<file path="src/rtl/spi_tx_sequencer.sv">
// Byte sequencer that frames SPI transfers: drives cs_n, loads and clocks an external shift register.
// Optional WAIT-state underflow timeout is enabled by defining SPI_SEQ_TIMEOUT_EN.
module spi_tx_sequencer #(
  parameter int SHIFT_DIV    = 4,
  parameter int GUARD_CYCLES = 2,
  parameter int TIMEOUT      = 1024
) (
  input  logic       clk,
  input  logic       rst,
  input  logic       s_valid,
  input  logic [7:0] s_data,
  input  logic       s_last,
  output logic       s_ready,
  input  logic       abort,
  output logic       sr_load,
  output logic [7:0] sr_pi,
  output logic       sr_en_L,
  output logic       cs_n,
  output logic       busy,
  output logic       frame_done,
  output logic [7:0] byte_cnt
`ifdef SPI_SEQ_TIMEOUT_EN
  ,
  output logic       timeout_err
`endif
);

  typedef enum logic [2:0] {IDLE, SETUP, LOAD, SHIFT, WAIT, HOLD} state_t;

  if (SHIFT_DIV < 2 || SHIFT_DIV > 255 || GUARD_CYCLES < 1 || GUARD_CYCLES > 255 ||
      TIMEOUT < 1) begin : g_bad_param
    $error("spi_tx_sequencer: parameter out of range");
  end

  localparam logic [7:0] DIV_LAST   = 8'(SHIFT_DIV - 1);
  localparam logic [7:0] GUARD_LAST = 8'(GUARD_CYCLES - 1);

  state_t     state_q, state_d;
  logic [7:0] cnt_q;
  logic [2:0] bit_q;
  logic       last_q;
  logic       rdy_en_q;
  logic       done_q;
  logic       hs;
  logic       abort_eff;
  logic       div_end;

  function automatic logic [7:0] sat_inc8(input logic [7:0] v);
    return (v == 8'hFF) ? v : v + 8'd1;
  endfunction

`ifdef SPI_SEQ_TIMEOUT_EN
  localparam int TW = $clog2(TIMEOUT + 1);
  logic [TW-1:0] wait_cnt_q;
  logic          to_hit;
  logic          to_flag_q;

  // The last permitted idle WAIT cycle behaves like an abort (ready withdrawn too).
  assign to_hit    = (state_q == WAIT) && (wait_cnt_q == TW'(TIMEOUT - 1));
  assign abort_eff = abort | to_hit;

  always_ff @(posedge clk or posedge rst) begin
    if (rst) begin
      wait_cnt_q <= '0;
      to_flag_q  <= 1'b0;
    end else begin
      wait_cnt_q <= (state_q == WAIT && !hs) ? wait_cnt_q + 1'b1 : '0;
      if (to_hit)
        to_flag_q <= 1'b1;
      else if (state_q == IDLE)
        to_flag_q <= 1'b0;
    end
  end

  assign timeout_err = done_q & to_flag_q;
`else
  assign abort_eff = abort;
`endif

  assign div_end = (cnt_q == DIV_LAST);
  assign s_ready = rdy_en_q & ((state_q == IDLE) | ((state_q == WAIT) & ~abort_eff));
  assign hs      = s_valid & s_ready;

  always_comb begin
    state_d = state_q;
    case (state_q)
      IDLE:  if (hs) state_d = SETUP;
      SETUP: if (abort_eff) state_d = HOLD;
             else if (cnt_q == GUARD_LAST) state_d = LOAD;
      LOAD:  state_d = abort_eff ? HOLD : SHIFT;
      SHIFT: if (abort_eff) state_d = HOLD;
             else if (div_end && bit_q == 3'd7) state_d = last_q ? HOLD : WAIT;
      WAIT:  if (abort_eff) state_d = HOLD;
             else if (hs) state_d = LOAD;
      HOLD:  if (cnt_q == GUARD_LAST) state_d = IDLE;
      default: state_d = IDLE;
    endcase
  end

  always_ff @(posedge clk or posedge rst) begin
    if (rst) begin
      state_q  <= IDLE;
      cnt_q    <= '0;
      bit_q    <= '0;
      last_q   <= 1'b0;
      sr_pi    <= '0;
      byte_cnt <= '0;
      done_q   <= 1'b0;
      rdy_en_q <= 1'b0;
    end else begin
      state_q  <= state_d;
      rdy_en_q <= 1'b1;
      done_q   <= (state_q == HOLD) && (state_d == IDLE);
      // cnt_q times guard phases and each SHIFT_DIV window; restarts on every state change.
      if (state_d != state_q) begin
        cnt_q <= '0;
        bit_q <= '0;
      end else if (state_q == SHIFT) begin
        cnt_q <= div_end ? 8'd0 : cnt_q + 8'd1;
        if (div_end) bit_q <= bit_q + 3'd1;
      end else if (state_q == SETUP || state_q == HOLD) begin
        cnt_q <= cnt_q + 8'd1;
      end
      if (hs) begin
        sr_pi  <= s_data;
        last_q <= s_last;
      end
      if (state_q == IDLE && hs)
        byte_cnt <= '0;
      else if (state_q == LOAD)
        byte_cnt <= sat_inc8(byte_cnt);
    end
  end

  assign cs_n       = (state_q == IDLE);
  assign busy       = (state_q != IDLE);
  assign sr_load    = (state_q == LOAD);
  assign sr_en_L    = ~((state_q == LOAD) | ((state_q == SHIFT) & div_end));
  assign frame_done = done_q;

endmodule

</file>
<file path="config.mk">
export PLATFORM = ihp-sg13g2
export DESIGN_NAME = spi_tx_sequencer
export DESIGN_NICKNAME = d
export VERILOG_FILES = /design/src/rtl/spi_tx_sequencer.sv
export SDC_FILE = /design/constraint.sdc
export NUM_CORES = 1
export LEC_CHECK = 0
export ABC_AREA = 1
export BUFFER_PORTS_ARGS = -buffer_cell sg13g2_buf_1
export CORE_UTILIZATION = 35
export DETAILED_ROUTE_END_ITERATION = 10
export MAX_ROUTING_LAYER = Metal4
export SKIP_CTS_REPAIR_TIMING = 1
export SLEW_MARGIN = 25
export SYNTH_ARGS = -nofsm -noshare
export SYNTH_HDL_FRONTEND = slang
export SYNTH_SLANG_ARGS = --single-unit
</file>
<file path="constraint.sdc">
create_clock -name clk -period 1.3 [get_ports clk]
set_input_delay 0.065 -clock clk [delete_from_list [all_inputs] [get_ports clk]]
set_output_delay 0.065 -clock clk [all_outputs]
set_load 0.03 [all_outputs]
</file>
[Yosys cells after proc, flatten, opt, wreduce, memory -nomap -nowiden]
Cells that the tools add are included.
Operators by class
  $add $sub $neg: 3
  equality and inequality tests: 11
  multiplexer cells: 21
  bitwise logic cells: 8
  reductions and logical operators: 13
Operators with widths (number)
  2-to-1 mux 8 bit: 7
  2-to-1 mux 3 bit: 12
  one-hot mux 3 bit (6 select lines): 1
  adder 8 x 1 -> 8 bit (second input constant): 2
  == test 3 bit (second input constant): 3
  == test 8 x 1 -> 1 bit (second input constant): 1
  == test 8 x 2 -> 1 bit (second input constant): 1
  == test 8 bit (second input constant): 1
  == test 3 x 2 -> 1 bit (second input constant): 2
  logical NOT 3 bit: 2
  nonzero test 2 bit: 3
  nonzero test 3 bit: 2
  bitwise AND 1 bit: 4
  AND reduction 2 bit: 2
  adder 3 x 1 -> 3 bit (second input constant): 1
  == test 3 x 1 -> 1 bit (second input constant): 1
  logical AND 1 bit: 3
  != test 3 bit: 1
  != test 2 bit (second input constant): 1
  inverter 1 bit: 2
  bitwise OR 1 bit: 2
  logical OR 1 bit: 1
  2-to-1 mux 1 bit: 1
Storage, ports and cells
  flip-flop bits (word level): 33
  input bits: 13
  output and inout port bits: 22

[Longest topological paths before layout]
Gate-level depths: netlist of run 1.
  word-level depth: 11
  gate-level depth with buffers: 13
  mapped depth without buffers: 12

[Worst setup path after synthesis of run 1]
Ideal clock, no wire load.
  path kind: register -> register
  start: register state_q[1]
  end: register bit_q[0]
  setup time: 0.126 ns
  data arrival time: 1.101 ns
  slack: 0.073 ns
  cell stages (with the launch flop): 10
  buffers on the path: 1
  period minus slack after synthesis: 1.227 ns
  path through: dfrbpq_1 inv_1 nor3_2 inv_1 nand3_1 nor2_2 nand3_1 nand3_1 buf_4 nor3_2
On the way
  elaborated cells between the ends (all ways): 24
  classes of those cells: 6 x eq/ne; 10 x mux; 4 x bitwise; 4 x reduce/logical
RTL lines
  start, declared: line 38  | state_t state_q, state_d;
  start signal, assigned: line 111  | state_q <= state_d;
  == test 3 x 2 -> 1 bit (*)
  net sr_load: line 15  | output logic sr_load,
  one-hot mux 3 bit (6 select lines) (*): line 86  | case (state_q)
  != test 3 bit (*): line 115  | if (state_d != state_q) begin
  nonzero test 2 bit (no source line)
  AND reduction 2 bit (no source line)
  end signal, assigned: line 120  | if (div_end) bit_q <= bit_q + 3'd1;
  end, declared: line 40  | logic [2:0] bit_q;
The timed path passes the listed nets; every way through them passes the cells marked *.
A chain may end at the register's enable or synchronous reset.

[Worst setup path in the final report of run 1]
  start: register state_q[2]
  end: register cnt_q[2]
On the way
  word-level cells in the longest chain between the ends: 10
  elaborated cells between the ends (all ways): 24
  classes of those cells: 6 x eq/ne; 11 x mux; 4 x bitwise; 3 x reduce/logical
RTL lines
  == test 3 bit: line 81, 86
  bitwise AND 1 bit: line 81  | assign s_ready = rdy_en_q & ((state_q == IDLE) | ((state_q == WAIT) & ~abort_eff));
  bitwise OR 1 bit: line 81
  bitwise AND 1 bit: line 81
  bitwise AND 1 bit: line 82  | assign hs = s_valid & s_ready;
  2-to-1 mux 3 bit: line 94  | else if (hs) state_d = LOAD;
  2-to-1 mux 3 bit: line 93  | WAIT: if (abort_eff) state_d = HOLD;
  one-hot mux 3 bit (6 select lines): line 86
  != test 3 bit: line 115
  nonzero test 3 bit (no source line) / 2-to-1 mux 8 bit (equally long branches)
  end signal, assigned: line 119  | cnt_q <= div_end ? 8'd0 : cnt_q + 8'd1;
  end signal, assigned: line 122  | cnt_q <= cnt_q + 8'd1;
  end, declared: line 39  | logic [7:0] cnt_q;
Parallel ways exist; a longest one is shown, timed or not.

==> impl_metrics.py, run 1 <==
metrics = {
    "floorplanning": {
        "pin_count": 35,
        "chipWidth_um": 131.7,
        "die_area_um2": 17330,
        "rows": 25,
        "start_util": 0.3604,
        "core-area_um2": 9072,
        "well_tap_count": 0,
        "die_height_um": 131.7,
    },
    "cells_and_area": {
        "multi_input_area_um2": 1452,
        "syn2layout_area_growth_pct": 20.26,
        "finalInstanceArea_um2": 3932,
        "diodes": 0,
        "drive_gt1_frac": 0.2410,
        "layout.nets": 286,
        "nFillCells": 580,
        "regArea_um2": 1633,
        "instances_no_fill": 278,
    },
    "worst_setup_path": {
        "reg2reg_slack_ns": 0.007,
        "cp_cell_sequence": "buf_1 > nor3_2 > a21oi_1 > nand3_1 > buf_1 > nand3_1 > nand2_2 > nand2_2 > buf_8 > nor3_2",
        "worstPathArrival_ns": 1.40,
        "worstPathMaxFanout": 8,
        "r2r_cells": 10,
        "critPathSlowestCell": "dfrbpq_2",
        "r2r-start": "state_q[2]$_DFF_PP0_",
        "r2r-end": "cnt_q[2]$_DFFE_PP0P_",
        "slowest_delay_ns": 0.21,
        "critPathKind": "flop to flop",
        "cp-start-kind": "flop",
        "critical_path_required_ns": 1.40,
        "crit_path_end_kind": "flop",
    },
    "power_and_ir_drop": {
        "p_sw_frac": 0.3315,
        "p_sw_uw": 1284,
        "p_int_uw": 2588,
        "seqPwrFrac": 0.484,
        "power.leakage_uw": 0.3365,
        "p_clk_frac": 0.140,
        "combPwrFrac": 0.376,
        "ir_drop_mv": 7.449,
        "p_per_area_nw_per_um2": 984.8,
    },
    "routing": {
        "wl_um": 5760,
        "drt-vias-per-instance": 5.482,
        "wl_per_cell_um": 20.72,
        "drt_iter0_markers": 66,
        "antenna_left": 0,
        "firstDrtPassIters": 4,
        "num_vias": 1524,
        "drc": 0,
    },
    "timing": {
        "drv_fanout": 0,
        "max_slew_margin": 0.9082,
        "timing.setup.tns_ns": 0,
        "period_minus_slack_ns": 1.293,
        "worst_slew_pin_slew_ns": 0.2302,
        "hold_viol": 0,
        "finClkSkew_ns": 0.003762,
        "drv_slew": 0,
        "rsz0062_at_grt": "yes",
        "fin_crit_sh": 0.9943,
        "setup_violations": 0,
        "fmax_mhz": 773.6,
        "worst_slack_ns": 0.007406,
    },
    "synth": {
        "syn-cell-area_um2": 3270,
        "synthXorXnorAreaFrac": 0.03108,
        "avgSynthCellArea_um2": 16.43,
        "ys_types": 25,
        "yosys.area_share.simple": 0.3002,
        "yosys-top-cells-area": "dfrbpq_1 (49%), nor3_2 (5.5%), mux2_1 (5.0%), nand2_1 (4.7%), nand2_2 (4.7%)",
        "yosys_warnings": 1,
        "synth_mux_area_frac": 0.04995,
        "yosysTopAreaCellShare": 0.4945,
        "synth_compound_area_frac": 0.05270,
        "synth_seq_cells": 33,
        "syn_inst": 199,
        "ys_seq_area_frac": 0.4945,
        "synth_comb_area_leader": "simple AND/OR/NAND/NOR gates",
        "yosysTopAreaCell": "dfrbpq_1",
        "synth_nets": 212,
    },
    "cts": {
        "clockRootBuffer": "buf_4",
        "numCtsBuffers": 9,
        "cts_tree": "built",
        "clock_sinks": 33,
        "cts.path.max_buffers": 2,
        "clk_pin_slew_ns": 0.04,
        "htree_levels": 3,
        "clk_latency_ns": 0.23,
    },
    "global_route": {
        "grt_first_pass_wirelength_um": 9100,
        "grt_overflow_total": 0,
        "grt_pass1_vias": 1594,
        "antenna_found_initial": 0,
        "grt_usage": 0.06519,
        "grt_max_degree": 9,
    },
    "min_path": {
        "min_to": "sr_pi[5]$_DFFE_PP0P_",
        "worstHoldPathCells": 2,
        "min_path_type": "input pin to flop",
        "min-delay-start": "s_data[5]",
    },
    "placed_design": {
        "pre_cts_slack_ns": -0.007811,
        "dp_cells": 252,
        "dp_hpwl_um": 4325,
        "place_congestion": 0.5764,
        "placed_area_um2": 3620,
        "io_buffers": 34,
    },
    "run_status": {
        "status": "finished, final reports clean",
    },
    "flow_run": {
        "drv_cap": 0,
    },
}
cells in the mapped netlist, drive strengths merged:
cell and count:
nand2b 6, inv 25, nor2 22, dfrbpq 33, a21oi 10, nand2 35, nand4 3, xor2 1
o21ai 6, nor2b 4, mux2 9, nand3 13, tiehi 1, buf 5, and2 1, xnor2 6
a22oi 2, nor3 17
layout by cell type, fill, tap and decap left out, types with 3 or more instances in the layout:
cell type	synthesis	final
nand4_1	3	3
nand2_2	14	18
inv_2	3	3
buf_1	0	64
dfrbpq_2	0	9
o21ai_1	6	6
a21oi_1	9	9
nor3_1	6	4
xnor2_1	6	6
buf_4	2	9
nand2b_1	6	6
nor2b_1	4	4
nand2_1	21	17
nor2_2	9	10
nand3_1	13	13
nor3_2	11	13
dfrbpq_1	33	24
nor2_1	13	12
mux2_1	9	9
inv_1	22	29
worst max-delay path, delay by kind of cell, from the launching register on:
| family | cells | cell delay, ns |
|---|---|---|
| buffers and inverters | 3 | 0.32 |
| AND/OR/NAND/NOR | 6 | 0.57 |
| flip-flops | 1 | 0.21 |
| AO/OA/AOI/OAI | 1 | 0.07 |
area by class of cell:
| class | instances | share of cell area |
|---|---|---|
| Clock buffer | 9 | 0.03323 |
| Multi-Input combinational cell | 135 | 0.3692 |
| Clock inverter | 7 | 0.009691 |
| Tie cell | 1 | 0.001846 |
| Inverter | 25 | 0.03599 |
| Timing Repair Buffer | 68 | 0.1347 |
| Sequential cell | 33 | 0.4153 |
power by group through the flow:
stage | clock network [uW] | registers (uW) | logic [uW]
final | 540 | 1880 | 1460
after detailed placement | 0 | 1880 | 1300
after CTS | 553 | 1860 | 1300
after global placement | 0 | 1870 | 1300
after floorplan | 0 | 2040 | 828
after global routing | 598 | 1900 | 1580
flip-flops by register name, summed over array words and instances (netlist names):
signal and cells:
bit_q 3, byte_cnt 8, cnt_q 8, frame_done 1, last_q 1, rdy_en_q 1, sr_pi 8, state_q 3
logic make-up (layout without fill, tap and decap cells):
family	Yosys count	count (layout)
and+or+nand+nor	101	101
DFF	33	33
buffers and inverters	30	109
AOI/OAI and AO/OA	18	18
muxes	9	9
xor gates and xnor gates	7	7
other	1	1
stage by stage:
step | hold WS, ns | total power [uW] | utilization
6_report | 0.02542 | 3872 | 0.4334
5_1_grt | 0.01016 | 4079 | 0.4334
4_1_cts | 0.01673 | 3721 | 0.4176
3_5_place_dp | 0.2586 | 3180 | 0.3990
3_3_place_gp | 0.2576 | 3176 | 0.3990
2_1_floorplan | 0.1963 | 2864 | -
how the worst max path moves through the flow:
stage | start | endpoint | slack, ns | depth (start not counted)
final | state_q[2]$_DFF_PP0_ | cnt_q[2]$_DFFE_PP0P_ | 0.007 | 10
after global routing | state_q[2]$_DFF_PP0_ | cnt_q[2]$_DFFE_PP0P_ | -0.09 | 10
after CTS | cnt_q[1]$_DFFE_PP0P_ | cnt_q[5]$_DFFE_PP0P_ | -0.03 | 13
after detailed placement | cnt_q[1]$_DFFE_PP0P_ | cnt_q[5]$_DFFE_PP0P_ | -0.008 | 13
after global placement | cnt_q[1]$_DFFE_PP0P_ | cnt_q[3]$_DFFE_PP0P_ | -0.006 | 13
after floorplan | state_q[1]$_DFF_PP0_ | bit_q[0]$_DFFE_PP0P_ | 0.07 | 9
metal layers:
metal	GRT usage	wire length [um]
Metal5	-	0
Metal3	0.07398	2553
Metal2	0.1186	3151
Metal4	0	55
Power figures use the tool's default switching activity.
==> run 2, diff against run 1 <==
Settings changed: CELL_PAD_IN_SITES_DETAIL_PLACEMENT set to 1, CELL_PAD_IN_SITES_GLOBAL_PLACEMENT set to 1, PLACE_DENSITY_LB_ADDON set to 0.1, RECOVER_POWER set to 25.
==> run 2 against run 1 <==
The run now ends with negative setup slack unresolved. Global-route usage increased by 0.96 points. Worst setup slack got worse by 0.061 ns. Sequential share of layout area increased by 0.27 points. Wire length increased by 11%. Cell count decreased by 1.4%. Count of clock-buffer cells in the layout unchanged. Total power increased by 0.24%. Combinational power about the same.
==> impl_metrics.py, run 2 (synthesized netlist as in run 1, its figures left out) <==
metrics = {
    "power_and_ir_drop": {
        "power.leakage_uw": 0.3149,
        "p_total_uw": 3881,
        "p_per_area_nw_per_um2": 995.8,
        "ir_drop_mv": 7.486,
    },
    "timing": {
        "rsz0062_at_grt": "yes",
        "drv_slew": 0,
        "fin_crit_sh": 1.041,
        "hold_viol": 0,
        "worst_slew_pin_slew_ns": 0.2406,
        "drv_fanout": 0,
        "setup_violations": 11,
        "worst_slack_ns": -0.05383,
        "period_minus_slack_ns": 1.354,
        "fmax_mhz": 738.6,
        "whs_ns": 0.02825,
        "finClkSkew_ns": 0.005172,
        "max_slew_margin": 0.9041,
    },
    "placed_design": {
        "place_congestion": 0.6473,
        "io_buffers": 34,
        "pre_cts_slack_ns": -0.02950,
        "dp_hpwl_um": 4931,
        "placed_area_um2": 3611,
        "dp_cells": 249,
    },
    "flow_run": {
        "drv_cap": 0,
    },
    "routing": {
        "wl_um": 6400,
        "drc": 0,
        "routed-wl-metal3_um": 2775,
        "num_vias": 1507,
        "wl_metal4_um": 65,
        "drt-vias-per-instance": 5.500,
        "drt_iter0_markers": 69,
        "firstDrtPassIters": 4,
        "metal2_length_um": 3559,
        "wl_per_cell_um": 23.36,
        "antenna_left": 0,
    },
    "worst_setup_path": {
        "critical_path_required_ns": 1.41,
        "crit_path_end_kind": "flop",
        "worstPathMaxFanout": 3,
        "critPathKind": "flop to flop",
        "cp-start-kind": "flop",
        "reg2reg_slack_ns": -0.05,
        "worstPathArrival_ns": 1.46,
    },
    "global_route": {
        "grt_max_degree": 9,
        "grt_overflow_total": 0,
        "antenna_found_initial": 0,
        "grt_pass1_vias": 1672,
        "grt_usage": 0.07480,
        "grt_first_pass_wirelength_um": 10250,
    },
    "cts": {
        "clockRootBuffer": "buf_4",
        "numCtsBuffers": 9,
        "cts_tree": "built",
        "htree_levels": 3,
        "clk_latency_ns": 0.23,
        "cts.path.max_buffers": 2,
        "clk_pin_slew_ns": 0.04,
        "clock_sinks": 33,
    },
    "run_status": {
        "violations": "negative setup slack",
        "status": "complete, but fails checks",
    },
    "floorplanning": {
        "start_util": 0.3604,
        "well_tap_count": 0,
        "chipWidth_um": 131.7,
        "die_area_um2": 17330,
        "die_height_um": 131.7,
        "pin_count": 35,
        "rows": 25,
        "core-area_um2": 9072,
    },
    "cells_and_area": {
        "drive_gt1_frac": 0.2409,
        "layout.cells.most_common": "buf_1",
        "reg.largest.list": "byte_cnt x8, cnt_q x8, sr_pi x8",
        "syn2layout_area_growth_pct": 19.20,
        "nFillCells": 660,
        "finalInstanceArea_um2": 3897,
        "final_cell_mix": "buf_1 (58), inv_1 (28), dfrbpq_1 (26)",
        "layout.nets": 282,
        "instances_no_fill": 274,
        "diodes": 0,
    },
    "min_path": {
        "min_path_type": "input pin to flop",
    },
}
[run 2: cell count changes in the layout (fill, tap and decap cells not counted), sizes merged]
cell,before,now
buf,77,73
[run 2: path summary, 6_finish.rpt]
check                           depth (start not counted)               startpoint                       to
worst min-delay path                                    2                s_data[7]     sr_pi[7]$_DFFE_PP0P_
worst max register to register                         10     cnt_q[4]$_DFFE_PP0P_     bit_q[0]$_DFFE_PP0P_
worst max-delay path                                   10     cnt_q[4]$_DFFE_PP0P_     bit_q[0]$_DFFE_PP0P_
worst min register to register                          2  byte_cnt[5]$_DFFE_PP0P_  byte_cnt[5]$_DFFE_PP0P_
max in group asynchronous                               3                      rst     state_q[2]$_DFF_PP0_
min in group asynchronous                               2                      rst     sr_pi[2]$_DFFE_PP0P_
[run 2: per-layer routing]
layer | share of wire | up-vias | GRT usage
Metal3 | 0.43 | 20 | 0.08679
Metal4 | 0.010 | 0 | 0
Metal2 | 0.56 | 675 | 0.1336
Metal5 | 0 | - | -
Metal1 | - | 812 | -
[run 2: final cells by class]
class,instances,area (um^2),area share
tie cells,1,7.258,0.001862
multi-input cells,135,1444,0.3706
clock inverters,7,38.10,0.009777
repair buffers,64,504.4,0.1294
clock buffers,9,130.6,0.03352
inverters,25,143.3,0.03678
flip-flops and latches,33,1629,0.4181
[run 2: stage by stage]
step | utilization | setup TNS [ns]
3_5_place_dp | 0.3980 | -0.07064
3_3_place_gp | 0.3980 | -0.04265
5_1_grt | 0.4296 | -1.707
6_report | 0.4296 | -0.4535
4_1_cts | 0.4166 | -0.2258
2_1_floorplan | - | 0
[run 2: power by group]
group	switching [uW]	total, uW	internal (uW)
Clock	268	538	270
Combinational	918	1470	556
Sequential	117	1870	1750
Total	1300	3880	2580
[run 2: critical path, stage by stage, from the launching register on]
cell and delay, ns:
dfrbpq_2 0.20, nor2_2 0.06, nand2_2 0.08, o21ai_1 0.17, nand3_1 0.14, nor2_2 0.10, buf_1 0.09, nand3_1 0.11
nand3_1 0.12, buf_2 0.13, nor3_2 0.04
